`config.mk`:
```
export PLATFORM = ihp-sg13g2
export DESIGN_NAME = vga_mem_arbiter
export DESIGN_NICKNAME = d
export VERILOG_FILES = /design/src/rtl/vga_mem_arbiter.sv
export SDC_FILE = /design/constraint.sdc
export NUM_CORES = 1
export LEC_CHECK = 0
export ABC_AREA = 0
export BUFFER_PORTS_ARGS = -buffer_cell sg13g2_buf_4
export CORE_MARGIN = 24
export CORE_UTILIZATION = 55
export CTS_CLUSTER_DIAMETER = 100
export DETAILED_ROUTE_END_ITERATION = 10
export PLACE_DENSITY = 0.88
export SYNTH_ARGS = -nofsm -noshare
export SYNTH_HDL_FRONTEND = slang
export SYNTH_SLANG_ARGS = --single-unit
```
`constraint.sdc`:
```
create_clock -name clk -period 2 [get_ports clk]
set_input_delay 0.1 -clock clk [delete_from_list [all_inputs] [get_ports clk]]
set_output_delay 0.1 -clock clk [all_outputs]
set_load 0.005 [all_outputs]
```
`src/rtl/vga_mem_arbiter.sv`:
```
`default_nettype none
// ============================================================================
//  Module   : vga_mem_arbiter
//  Purpose  : Shares a single-port synchronous frame-buffer RAM between the
//             VGA scan-out reader (absolute priority, never stalled) and a
//             pixel writer. Writes are queued in a small FIFO and drained in
//             cycles where the reader is idle (blanking).
//  Revision : 1.0 - initial release
// ============================================================================
module vga_mem_arbiter #(
  parameter int AW         = 19,
  parameter int DW         = 12,
  parameter int FIFO_DEPTH = 16,
  parameter int FIFO_AW    = 4
) (
  input  logic               clk,
  input  logic               rstn,
  // scan-out reader
  input  logic               rd_en,
  input  logic [AW-1:0]      rd_addr,
  output logic               rd_valid,
  output logic [DW-1:0]      rd_data,
  // pixel writer
  input  logic               wr_valid,
  output logic               wr_ready,
  input  logic [AW-1:0]      wr_addr,
  input  logic [DW-1:0]      wr_data,
  // RAM port
  output logic [AW-1:0]      mem_addr,
  output logic               mem_we,
  output logic [DW-1:0]      mem_wdata,
  input  logic [DW-1:0]      mem_rdata,
  // status
  output logic [FIFO_AW:0]   fifo_level,
  input  logic               clr_stats,
  output logic [15:0]        stall_cnt
);

  // One FIFO entry carries the address in the upper bits, pixel in the lower.
  localparam int                 c_ew         = AW + DW;
  localparam logic [FIFO_AW:0]   c_full_level = (FIFO_AW + 1)'(FIFO_DEPTH);
  localparam logic [15:0]        c_stall_max  = 16'hFFFF;

  // --------------------------------------------------------------------------
  // State
  // --------------------------------------------------------------------------
  logic [c_ew-1:0]     fifo_q [FIFO_DEPTH];
  logic [c_ew-1:0]     fifo_d [FIFO_DEPTH];
  logic [FIFO_AW-1:0]  wr_ptr_q, wr_ptr_d;
  logic [FIFO_AW-1:0]  rd_ptr_q, rd_ptr_d;
  logic [FIFO_AW:0]    level_q,  level_d;

  logic                rd_pend_q,  rd_pend_d;   // rd_en delayed by one cycle
  logic                rd_valid_q, rd_valid_d;
  logic [DW-1:0]       rd_data_q,  rd_data_d;

  logic [15:0]         stall_q, stall_d;

  // --------------------------------------------------------------------------
  // Combinational helpers
  // --------------------------------------------------------------------------
  logic                w_empty;
  logic                w_full;
  logic                w_push;
  logic                w_pop;
  logic [c_ew-1:0]     w_head;

  // FIFO status and the entry currently at the head.
  always_comb begin
    w_empty = (level_q == '0);
    w_full  = (level_q == c_full_level);
    w_head  = fifo_q[rd_ptr_q];
    w_push  = wr_valid && !w_full;
  end

  // Port grant: reader always wins; a queued write uses the port only when
  // the reader is idle. The head is popped in the same cycle it is written,
  // so an entry pushed this cycle can never reach the RAM before next cycle.
  always_comb begin
    mem_addr  = rd_addr;
    mem_we    = 1'b0;
    mem_wdata = w_head[DW-1:0];
    w_pop     = 1'b0;
    if (!rd_en && !w_empty) begin
      mem_addr = w_head[c_ew-1:DW];
      mem_we   = 1'b1;
      w_pop    = 1'b1;
    end
  end

  // Next-state for the write FIFO: storage, pointers and occupancy.
  always_comb begin
    fifo_d   = fifo_q;
    wr_ptr_d = wr_ptr_q;
    rd_ptr_d = rd_ptr_q;
    level_d  = level_q;
    if (w_push) begin
      fifo_d[wr_ptr_q] = {wr_addr, wr_data};
      wr_ptr_d         = wr_ptr_q + 1'b1;
    end
    if (w_pop) begin
      rd_ptr_d = rd_ptr_q + 1'b1;
    end
    case ({w_push, w_pop})
      2'b10:   level_d = level_q + 1'b1;
      2'b01:   level_d = level_q - 1'b1;
      default: level_d = level_q;
    endcase
  end

  // Next-state for the two-stage read pipeline: address cycle, RAM cycle,
  // then the registered pixel. rd_data keeps its last value between reads.
  always_comb begin
    rd_pend_d  = rd_en;
    rd_valid_d = rd_pend_q;
    rd_data_d  = rd_data_q;
    if (rd_pend_q) begin
      rd_data_d = mem_rdata;
    end
  end

  // Next-state for the saturating writer-stall counter; clear has priority.
  always_comb begin
    stall_d = stall_q;
    if (clr_stats) begin
      stall_d = '0;
    end else if (wr_valid && w_full && (stall_q != c_stall_max)) begin
      stall_d = stall_q + 16'd1;
    end
  end

  // --------------------------------------------------------------------------
  // Registers
  // --------------------------------------------------------------------------

  // FIFO payload storage; contents are meaningless while the level is zero,
  // so it needs no reset.
  always_ff @(posedge clk) begin
    fifo_q <= fifo_d;
  end

  // Control state; reset discards every pending write.
  always_ff @(posedge clk or negedge rstn) begin
    if (!rstn) begin
      wr_ptr_q   <= '0;
      rd_ptr_q   <= '0;
      level_q    <= '0;
      rd_pend_q  <= 1'b0;
      rd_valid_q <= 1'b0;
      rd_data_q  <= '0;
      stall_q    <= '0;
    end else begin
      wr_ptr_q   <= wr_ptr_d;
      rd_ptr_q   <= rd_ptr_d;
      level_q    <= level_d;
      rd_pend_q  <= rd_pend_d;
      rd_valid_q <= rd_valid_d;
      rd_data_q  <= rd_data_d;
      stall_q    <= stall_d;
    end
  end

  // --------------------------------------------------------------------------
  // Outputs
  // --------------------------------------------------------------------------

  // Drive status and read-side outputs straight from their registers.
  always_comb begin
    wr_ready   = !w_full;
    fifo_level = level_q;
    rd_valid   = rd_valid_q;
    rd_data    = rd_data_q;
    stall_cnt  = stall_q;
  end

endmodule
`default_nettype wire

```
* Yosys cells after proc, flatten, opt, wreduce, memory -nomap -nowiden
Cells that the tools add are included.
** Word-level totals
- Register bits after elaboration :: 539
- Bits of input ports :: 67
- Output and inout bits :: 67
- Logic and storage cells :: 59
** Operators by class
- Add/sub/neg operators :: 5
- Magnitude comparators :: 3
- Eq/ne operators :: 4
- Multiplexer cells :: 11
- Bitwise gates (word level) :: 2
- Reduce and logical (&&, ||, !) cells :: 11
** Operators by type and width (number)
- bitwise mux 496 bit :: 1
- binary-select mux 31 bit (select 4 bit) :: 1
- demux 31 bit (select 4 bit) :: 1
- two-way mux 31 bit :: 3
- two-way mux 16 bit :: 2
- two-way mux 19 bit :: 1
- adder 16 x 1 -> 16 bit (second input constant) :: 1
- != test 16 bit (second input constant) :: 1
- greater-or-equal comparator 5 bit (second input constant) :: 2
- NOT 4 -> 5 bit :: 2
- case mux 5 bit (2 select lines) :: 1
- adder 4 x 1 -> 4 bit (second input constant) :: 2
- adder 5 x 1 -> 5 bit (second input constant) :: 1
- equality test 5 bit (second input constant) :: 1
- logical AND 1 bit :: 5
- logical NOT 5 bit :: 1
- less-than comparator 5 x 1 -> 1 bit (second input constant) :: 1
- subtractor 5 x 1 -> 5 bit (second input constant) :: 1
- nonzero test 2 bit :: 2
- logical NOT 1 bit :: 3
- equality test 2 x 1 -> 1 bit (second input constant) :: 1
- equality test 2 bit (second input constant) :: 1
- two-way mux 1 bit :: 1

* Depth between registers and ports, before layout
Gate-level depths: netlist of run 1.
- Depth in word-level cells :: 6
- Gate-level depth with buffers :: 10
- Mapped depth without buffers :: 5

* Least setup slack after synthesis of run 1
Ideal clock, no wire load.
- Path type :: reg2reg
- Start :: register level_q[0], in the netlist fifo_level[0]
- End :: register fifo_q[283] (netlist name)
- Setup time :: 0.122 ns
- Arrival :: 1.276 ns
- Data required time :: 1.878 ns
- Path slack :: 0.602 ns
- Stages on the path, launching flop included :: 11
- Path buffers :: 5
- Clock period less this slack :: 1.398 ns
- Cell sequence :: dfrbpq_1 -> buf_16 -> or4_2 -> buf_4 -> o21ai_1 -> buf_4 -> nor3_2 -> nand3_1 -> buf_2 -> buf_8 -> mux2_1
** On the way
- Longest elaborated chain between the ends :: 3
** Ends and longest elaborated chain
- from (decl) :: RTL line 51 : logic [FIFO_AW:0] level_q, level_d;
- from (signal assigned) :: RTL line 155 : level_q <= level_d;
- equality test 5 bit :: RTL line 71 : w_full = (level_q == c_full_level);
- logical NOT 1 bit :: RTL line 73 : w_push = wr_valid && !w_full;
- logical AND 1 bit :: RTL line 73
- to (signal assigned) :: RTL line 139 : fifo_q <= fifo_d;
- to (decl) :: RTL line 47 : logic [c_ew-1:0] fifo_q [FIFO_DEPTH];
Every way passes these cells.
A chain may end at the register's enable or synchronous reset.

* Final worst setup path of run 1
- Start :: register rd_ptr_q[1]
- End :: output port mem_addr[11]
** On the way
- Longest elaborated chain between the ends :: 5
** Ends and longest elaborated chain
- from (decl) :: RTL line 50 : logic [FIFO_AW-1:0] rd_ptr_q, rd_ptr_d;
- from (signal assigned) :: RTL line 154 : rd_ptr_q <= rd_ptr_d;
- NOT 4 -> 5 bit (not written as such) :: RTL line 72 : w_head = fifo_q[rd_ptr_q];
- binary-select mux 31 bit (select 4 bit) :: RTL line 72
- two-way mux 31 bit (not written as such) (2 in series) :: RTL line 72
- two-way mux 19 bit :: RTL line 84 : if (!rd_en && !w_empty) begin
- to (decl) :: RTL line 29 : output logic [AW-1:0] mem_addr,
Every way passes these cells. The select of a mux whose other input is x is not followed.

==> results of run 1 <==
==> critical path, cell delays in order (launching register included) <==
cell and delay (ns):
dfrbpq_1 0.23, buf_8 0.13, buf_1 0.36, mux4_1 0.33, mux4_1 0.22, mux2_1 0.12, buf_4 0.08
==> metrics by stage <==
| step | power [W] | hold slack (ns) | setup TNS (ns) | instance area, µm² |
|---|---|---|---|---|
| final | 0.0458 | 0.147 | 0 | 56100 |
| after CTS | 0.0459 | 0.0858 | 0 | 56100 |
| after global placement | 0.0347 | 0.210 | -0.903 | 50900 |
| after detailed placement | 0.0352 | 0.212 | -2.17 | 50900 |
| after floorplan | 0.0318 | 0.132 | 0 | 49400 |
| after global routing | 0.0473 | 0.0992 | 0 | 56100 |
==> state kept, by name, indices dropped and copies added, names as in the netlist <==
| register | flops |
|---|---|
| rd_data | 12 |
| fifo_level | 5 |
| rd_ptr_q | 4 |
| rd_valid | 1 |
| wr_ptr_q | 4 |
| fifo_q | 496 |
| rd_pend_q | 1 |
| stall_cnt | 16 |
==> synthesized netlist by cell type <==
cell      instances
buf_8            37
nand2b_1          1
nor2_1           17
and4_1            4
buf_16            1
mux4_1          145
xor2_1            3
o21ai_1          13
buf_2            36
mux2_1          537
nor4_1            5
nand4_1           6
nor2b_1          15
a221oi_1          3
a21oi_2           1
nand3_1          12
or2_1             1
tiehi             1
inv_1            10
nor4_2            4
nor3_2            2
or4_2             1
and3_1            1
buf_1            93
xnor2_1          16
a21o_1            2
and2_1            8
buf_4            30
dfrbpq_1        539
nand2_1          27
and4_2            1
nor3_1            9
a21oi_1          21
==> how the worst min path moves through the flow <==
stage,start,to
after global routing,wr_addr[1],fifo_q[75]
after detailed placement,rd_en,rd_pend_q
after CTS,wr_addr[1],fifo_q[447]
after floorplan,rd_en,rd_pend_q
final,wr_addr[1],fifo_q[385]
after global placement,rd_en,rd_pend_q
==> routing by layer <==
| metal | global-route usage [%] | up-vias | part of all wire [%] |
|---|---|---|---|
| Metal5 | 0 | - | 0.027 |
| Metal4 | 0.0900 | 4 | 2.1 |
| Metal3 | 15.0 | 296 | 41 |
| Metal2 | 26.3 | 7147 | 56 |
| Metal1 | - | 7530 | - |
==> power by group through the flow <==
| stage | Combinational (W) | Clock [W] | Sequential, W |
|---|---|---|---|
| final | 0.0121 | 0.0104 | 0.0234 |
| after global routing | 0.0128 | 0.0108 | 0.0237 |
| after CTS | 0.0121 | 0.0104 | 0.0233 |
| after detailed placement | 0.0118 | 0 | 0.0234 |
| after global placement | 0.0115 | 0 | 0.0231 |
| after floorplan | 0.00932 | 0 | 0.0224 |
==> cell families (layout without fill, tap and decap cells) <==
group	after synthesis	count (layout)	synth area share [%]
AOI/OAI and AO/OA	40	40	0.855
xor gates and xnor gates	19	19	0.602
buffers and inverters	207	509	5.26
DFF	539	539	57.6
muxes	682	682	33.3
other	1	496	0.0158
and+or+nand+nor	114	114	2.36
==> area by class of cell <==
cell class | instances | area [µm²]
flip-flops and latches | 539 | 26400
multi-input cells | 855 | 17000
repair buffers | 400 | 4620
clock buffers | 97 | 4400
clock inverters | 2 | 16.3
inverters | 10 | 56.2
fillers | 3154 | 25700
tie cells | 496 | 3600
==> what timing repair did <==
| item | 4_1_cts | 5_1_grt |
|---|---|---|
| setup endpoints to repair | 29 | 20 |
| setup buffers | 2 | 0 |
| hold endpoints to repair | 101 | 0 |
| resized for setup | 1 | 7 |
| cloned | 0 | 0 |
| pin swaps | 1 | 0 |
| hold buffers | 44 | 0 |
==> run metrics, run 1 <==
status=finished, violations left; P_sw=0.00975 W; Hold Path Class=primary input to flip-flop; Die ar.=0.113 mm²; P&R area growth vs syn=22.4%; Via-to-Cell Ratio=6.24; Die Span X=337 µm; layout cell share with drive strength beyond 1=13.0%; routed wire length=87700 µm; Critical Path RT=1.90 ns; final setup margin=0.115 ns; # H-tree levels=4; highest-count cells in the layout ignoring fill and taps=dfrbpq_1 (538), mux2_1 (537), tiehi (496), buf_1 (153); drt initial violations=781; Seq/Total Area, Yosys=57.6%; DR WL/cell=36.5 µm; Yosys reg bits=539; Tcrit/Tclk final=94.3%; clock root buffer=buf_16; Avg Cell Area, Syn=28.6 µm²; Peak Freq=530 MHz; post-synthesis cell type count=33; Antenna Nets Post-Route=0; worst reg2reg endpoint=fifo_q[131]; critical path class=flip-flop to output pin; combinational share of power=26.3%; r2r worst-path depth=6; CTS sink cnt=539; pwr/cell area=817 mW/mm²; flop2flop setup slack=0.15 ns; leakage power=2120 nW; Cell Count, Final, Fillers Out=2399; placed cells=2254; switching share of power=21.3%; Clk pwr share=22.7%; post-route clock skew=0.0103 ns; # Taps=0; first-pass GRT wire length=132000 µm; Final GP Congestion=0.486; Die H=337 µm; Core Util, Final=68.6%; most common cell after layout, fill and taps aside=dfrbpq_1; total grt overflow=0; Row Count=75; critical path arrival=1.79 ns; Core ar.=0.0818 mm²; kind of end point of the critical path=output pin; yosys warns=1; Worst Setup Start Kind=flip-flop; # DRC=0; post-synth top area share=57.6%; vias in the first global route=16300; DRT Pass-1 Iters=5; Hold Crit Depth=3; Clock Latency Late Sink=0.33 ns; CP endpoint=mem_addr[11]; number of max-fanout violations in the final report=1; vias after detailed routing=15000; ANT cells=0; CTS tree=done; CTS Buffer Depth=3; final setup vio count=0; CP Launch Point=rd_ptr_q[1]; Slew headroom=75.6%; Worst-Margin Slew=0.613 ns; Starting Density=56.0%; final net count=2454; CTS buffer count=85; Worst VDD drop=14.1 mV; r2r startpoint=fifo_level[1]; largest net degree at the start of global routing=17; Clock transition at path regs=0.03 ns; sequential power share=51.0%; I/O pin cnt=134; max-cap violations=0; wire length on Metal2=49500 µm; Metal3 routed WL=36300 µm; port buffer count=133; Pins Over Slew Limit=0; Final HPWL DP=61300 µm; Power Internal=0.0361 W; failing checks=fanout limit; unrepaired setup endpoints after global routing=no; Mapped Cells=1602; minimum clock period after layout=1.89 ns; CP max FO=8; initial antenna violation count=0; dpl ws=-0.138 ns; top post-synthesis cells by area=dfrbpq_1 (58%), mux2_1 (21%), mux4_1 (12%); synthesized cell area=0.0458 mm²; Final Hold Viols=0; Synth area leader=dfrbpq_1; Tot GR Track Use=10.1%; WL Metal4=1810 µm
Note: power is estimated with default switching activity, not from simulation.
==> run 2, diff against run 1 <==
--- a/config.mk
+++ b/config.mk
@@ -14,2 +14,3 @@
 export PLACE_DENSITY = 0.88
+export SKIP_LAST_GASP = 1
 export SYNTH_ARGS = -nofsm -noshare
--- a/constraint.sdc
+++ b/constraint.sdc
@@ -3,2 +3,2 @@
 set_output_delay 0.1 -clock clk [all_outputs]
-set_load 0.005 [all_outputs]
+set_load 0.01 [all_outputs]
==> run metrics, run 2 (same netlist as run 1, synthesis figures left out) <==
status=finished, violations left (unchanged); failing checks=fanout limit (unchanged); Via-to-Cell Ratio=6.24 (about the same); max FFs per register=496 (unchanged); unrepaired setup endpoints after global routing=yes (was no); layout cell share with drive strength beyond 1=12.3% (was 13.0%); highest-count cells in the layout ignoring fill and taps=dfrbpq_1 (539), mux2_1 (537), tiehi (496), buf_1 (174), mux4_1 (145) (was dfrbpq_1 (538), mux2_1 (537), tiehi (496), buf_1 (153)); post-route clock skew=0.0118 ns (was 0.0103 ns); Final GP Congestion=0.486 (about the same); Worst VDD drop=11.6 mV (was 14.1 mV); Hold Crit Depth=3 (unchanged); critical path class=flip-flop to output pin (unchanged); wire length on Metal2=48200 µm (was 49500 µm); area occupied by multi-input gates=0.0170 mm² (unchanged); DRT Pass-1 Iters=5 (unchanged); vias after detailed routing=15000 (about the same); first-pass GRT wire length=129000 µm (was 132000 µm); kind of end point of the critical path=output pin (unchanged); max-cap violations=0 (unchanged); WL Metal4=2070 µm (was 1810 µm); I/O pin cnt=134 (unchanged); minimum clock period after layout=1.89 ns (about the same); Worst Setup Start Kind=flip-flop (unchanged); number of max-fanout violations in the final report=1 (unchanged); pwr/cell area=817 mW/mm² (about the same); CTS tree=done (unchanged); Final Hold Viols=0 (unchanged); Final HPWL DP=60700 µm (was 61300 µm); CTS sink cnt=539 (unchanged); Worst-Margin Slew=0.540 ns (was 0.613 ns); fill cell count=3200 (was 3154); CP max FO=8 (unchanged); CTS buffer count=85 (unchanged); clock root buffer=buf_16 (unchanged); hold slack=0.0495 ns (was 0.147 ns); Die Span X=337 µm (unchanged); Antenna Nets Post-Route=0 (unchanged); total grt overflow=0 (unchanged); CTS Buffer Depth=3 (unchanged); routed wire length=86000 µm (was 87700 µm); ANT cells=0 (unchanged); Critical Path RT=1.90 ns (about the same); Peak Freq=529 MHz (was 530 MHz); Die ar.=0.113 mm² (unchanged); final net count=2458 (was 2454); leakage power=2110 nW (was 2120 nW); # DRC=0 (unchanged); Starting Density=56.0% (unchanged); r2r worst-path depth=6 (unchanged); final setup vio count=0 (unchanged); port buffer count=133 (unchanged); Highest Signal Layer=Metal5 (unchanged); Pins Over Slew Limit=0 (unchanged); Core ar.=0.0818 mm² (unchanged); drt initial violations=821 (was 781); initial antenna violation count=0 (unchanged); Die H=337 µm (unchanged); Hold Path Class=primary input to flip-flop (unchanged); Tcrit/Tclk final=94.6% (was 94.3%); Tot GR Track Use=9.83% (was 10.1%); most common cell after layout, fill and taps aside=dfrbpq_1 (unchanged); P&R area growth vs syn=22.3% (was 22.4%); vias in the first global route=16300 (about the same); # Taps=0 (unchanged); critical path arrival=1.79 ns (about the same); Overall Power=0.0458 W (about the same); Slew headroom=78.5% (was 75.6%); Row Count=75 (unchanged); largest register by flop count=fifo_q (unchanged); # H-tree levels=4 (unchanged); DR WL/cell=35.8 µm (was 36.5 µm); largest net degree at the start of global routing=17 (unchanged); Sequential Area=0.0264 mm² (about the same); Clock Latency Late Sink=0.33 ns (about the same); Metal3 routed WL=35700 µm (was 36300 µm); Clock transition at path regs=0.02 ns (was 0.03 ns)
==> run 2: changes by cell type in the layout (fill, tap and decap cells not counted) <==
cell           delta
buf_1            +21
buf_2            -12
buf_4             -2
dlygate4sd3_1     -2
buf_8             -1
dfrbpq_1          +1
dfrbpq_2          -1
==> run 2: power breakdown <==
group	internal (W)	switching [W]
Sequential	0.0213	0.00194
Combinational	0.00771	0.00444
Clock	0.00704	0.00334
Total	0.0361	0.00973
==> run 2: routing by layer <==
layer,up-vias,GRT usage (%)
Metal4,4,0.221
Metal1,7546,-
Metal2,7168,25.5
Metal3,279,14.7
Metal5,-,0
==> run 2: per-stage QoR <==
step | setup slack, ns | utilization, % | area [µm²] | setup TNS, ns | instances
floorplan | 0.583 | - | 49400 | 0 | 2097
global placement | 0.197 | 62.3 | 50900 | 0 | 2258
detailed placement | 0.121 | 62.3 | 50900 | 0 | 2258
CTS | 0.0146 | 68.5 | 56000 | 0 | 2399
global route | -0.0481 | 68.6 | 56100 | -0.0481 | 2403
finish | 0.108 | 68.6 | 56100 | 0 | 2403
==> run 2: final timing paths <==
kind                                     from             to  slack, ns
worst min register to register   stall_cnt[2]   stall_cnt[2]       0.31
worst min-delay path                 wr_valid  fifo_level[3]       0.05
worst max register to register  fifo_level[2]    fifo_q[217]       0.15
worst max-delay path              rd_ptr_q[1]   mem_wdata[7]       0.11
max in group asynchronous                rstn     rd_data[0]       1.12
min in group asynchronous                rstn   stall_cnt[7]       0.37
==> run 2: repair_timing <==
| action | CTS | global route |
|---|---|---|
| hold buffers | 42 | 0 |
| setup buffers | 0 | 4 |
| endpoints found under the hold margin | 91 | 0 |
| pin swaps | 0 | 1 |
| gates resized for setup | 1 | 5 |
| setup endpoints to repair | 1 | 26 |
==> run 2: final cells by class <==
type                       count  area share, %
timing repair buffer         404           8.16
clock inverter                 2         0.0291
inverter                      10          0.100
multi-input combinational    855           30.3
clock buffer                  97           7.85
tie                          496           6.42
sequential                   539           47.1
==> run 2: critical path: stages (launching register included) <==
cell and delay, ns:
dfrbpq_1 0.22, buf_1 0.23, buf_2 0.22, buf_1 0.22, mux4_1 0.18, mux2_1 0.14
nand2_1 0.07, o21ai_1 0.09, buf_4 0.10
==> run 3, diff against run 2 <==
Settings changed: PLACE_DENSITY 0.88 to 0.82.
==> run metrics, run 3 (same netlist as run 1, synthesis figures left out) <==
status=finished, violations left (unchanged); failing checks=fanout limit (unchanged); port buffer count=133 (unchanged); routed wire length=83800 µm (was 86000 µm); sequential power share=50.8% (about the same); # Taps=0 (unchanged); r2r worst-path depth=7 (was 6); Antenna Nets Post-Route=0 (unchanged); Pins Over Slew Limit=0 (unchanged); ANT cells=0 (unchanged); # H-tree levels=4 (unchanged); Critical Path RT=2.19 ns (was 1.90 ns); vias after detailed routing=14700 (was 15000); Tot GR Track Use=9.56% (was 9.83%); Starting Density=56.0% (unchanged); WL Metal4=1200 µm (was 2070 µm); Core Util, Final=68.9% (was 68.6%); r2r startpoint=fifo_level[1] (was fifo_level[2]); Clock Latency Late Sink=0.32 ns (was 0.33 ns); Die Span X=337 µm (unchanged); worst reg2reg endpoint=fifo_q[392] (was fifo_q[217]); P&R area growth vs syn=22.9% (was 22.3%); switching share of power=20.9% (was 21.2%); leakage power=2100 nW (was 2110 nW); hold endpoint=fifo_q[339] (was fifo_level[3]); CP max FO=8 (unchanged); number of max-fanout violations in the final report=1 (unchanged); highest-count cells in the layout ignoring fill and taps=mux2_1 (537), dfrbpq_1 (537), tiehi (496), buf_1 (153), buf_4 (152) (was dfrbpq_1 (539), mux2_1 (537), tiehi (496), buf_1 (174), mux4_1 (145)); # DRC=0 (unchanged); first-pass GRT wire length=126000 µm (was 129000 µm); DRT Pass-1 Iters=4 (was 5); Tcrit/Tclk final=92.6% (was 94.6%); dpl ws=0.0735 ns (was 0.121 ns); final setup vio count=0 (unchanged); Core ar.=0.0818 mm² (unchanged); flop2flop setup slack=0.15 ns (about the same); Clk pwr share=22.7% (about the same); Via-to-Cell Ratio=6.10 (was 6.24); critical path arrival=2.05 ns (was 1.79 ns); CTS Buffer Depth=3 (unchanged); Final Hold Viols=0 (unchanged); final net count=2465 (was 2458); Peak Freq=540 MHz (was 529 MHz); Slew headroom=83.1% (was 78.5%); wire length on Metal2=45900 µm (was 48200 µm); minimum clock period after layout=1.85 ns (was 1.89 ns); Final GP Congestion=0.485 (was 0.486); placed cells=2261 (was 2258); kind of end point of the critical path=flip-flop (was output pin); CTS tree=done (unchanged); TNS Setup=0 ns (unchanged); Worst Setup Start Kind=flip-flop (unchanged); unrepaired setup endpoints after global routing=no (was yes); final setup margin=0.148 ns (was 0.108 ns); Die ar.=0.113 mm² (unchanged); combinational share of power=26.4% (was 26.5%); largest register by flop count=fifo_q (unchanged); CTS buffer count=85 (unchanged); Clock transition at path regs=0.03 ns (was 0.02 ns); initial antenna violation count=0 (unchanged); vias in the first global route=16100 (was 16300); clock root buffer=buf_16 (unchanged); max FFs per register=496 (unchanged); Power Internal=0.0362 W (was 0.0361 W); Worst-Margin Slew=0.422 ns (was 0.540 ns); layout cell share with drive strength beyond 1=13.5% (was 12.3%); max-cap violations=0 (unchanged); Worst VDD drop=8.19 mV (was 11.6 mV); DR WL/cell=34.7 µm (was 35.8 µm); Hold Path Class=primary input to flip-flop (unchanged); drt initial violations=737 (was 821); CTS sink cnt=539 (unchanged); largest net degree at the start of global routing=17 (unchanged); Worst Min Path Start=wr_addr[17] (was wr_valid); pwr/cell area=812 mW/mm² (was 817 mW/mm²); Die H=337 µm (unchanged); hold slack=0.152 ns (was 0.0495 ns); Row Count=75 (unchanged); I/O pin cnt=134 (unchanged); Metal3 routed WL=36600 µm (was 35700 µm); Final HPWL DP=60300 µm (was 60700 µm); Hold Crit Depth=3 (unchanged); P_sw=0.00958 W (was 0.00973 W); post-route clock skew=0.00572 ns (was 0.0118 ns); total grt overflow=0 (unchanged); Cell Count, Final, Fillers Out=2411 (was 2403); critical path class=flip-flop to flip-flop (was flip-flop to output pin)
run 3: metal layers:
metal / share of wire, % / GRT usage (%) / vias to the layer above
Metal2: 55 / 24.1 / 6954
Metal3: 44 / 15.0 / 191
Metal4: 1.4 / 0.0338 / 4
Metal1: - / - / 7557
Metal5: 0.029 / 0 / -
run 3: worst max-delay path: stages (launching register included):
cell      delay (ns)
dfrbpq_1        0.25
or4_2           0.16
o21ai_1         0.12
buf_1           0.15
nor3_1          0.18
nand2_1         0.42
buf_2           0.26
mux2_1          0.18
run 3: per-stage QoR:
step	power [W]	cell area, µm²
CTS	0.0458	56300
finish	0.0457	56300
detailed placement	0.0352	51100
floorplan	0.0319	49400
global route	0.0473	56300
global placement	0.0348	51100
run 3: how the worst max path moves through the flow:
stage               slack, ns      endpoint  depth (start not counted)           from
floorplan                0.58   fifo_q[283]                         10  fifo_level[0]
global placement         0.10     fifo_q[2]                          7  fifo_level[1]
detailed placement       0.07     fifo_q[4]                          7  fifo_level[1]
CTS                      0.02  mem_wdata[3]                          6    rd_ptr_q[0]
global route            0.005   fifo_q[392]                          7  fifo_level[1]
finish                   0.15   fifo_q[392]                          7  fifo_level[1]
run 3: area by class of cell:
class	instances	area, µm²
clock buffer	98	4420
fill	3235	25500
timing repair buffer	411	4790
inverter	10	56.2
sequential	539	26400
clock inverter	2	10.9
multi-input combinational	855	17000
tie	496	3600
run 3: power by group through the flow:
stage	Combinational (W)	Sequential [W]	Clock (W)
2_1_floorplan	0.00942	0.0224	0
3_3_place_gp	0.0117	0.0231	0
3_5_place_dp	0.0119	0.0233	0
4_1_cts	0.0121	0.0233	0.0104
5_1_grt	0.0129	0.0236	0.0108
6_report	0.0121	0.0233	0.0104
run 3: what timing repair did:
action                                 CTS  global route
setup buffers                            0             5
hold buffers                            45             0
endpoints found under the hold margin   80             0
resized for setup                        0             7
setup endpoints to repair                0            88
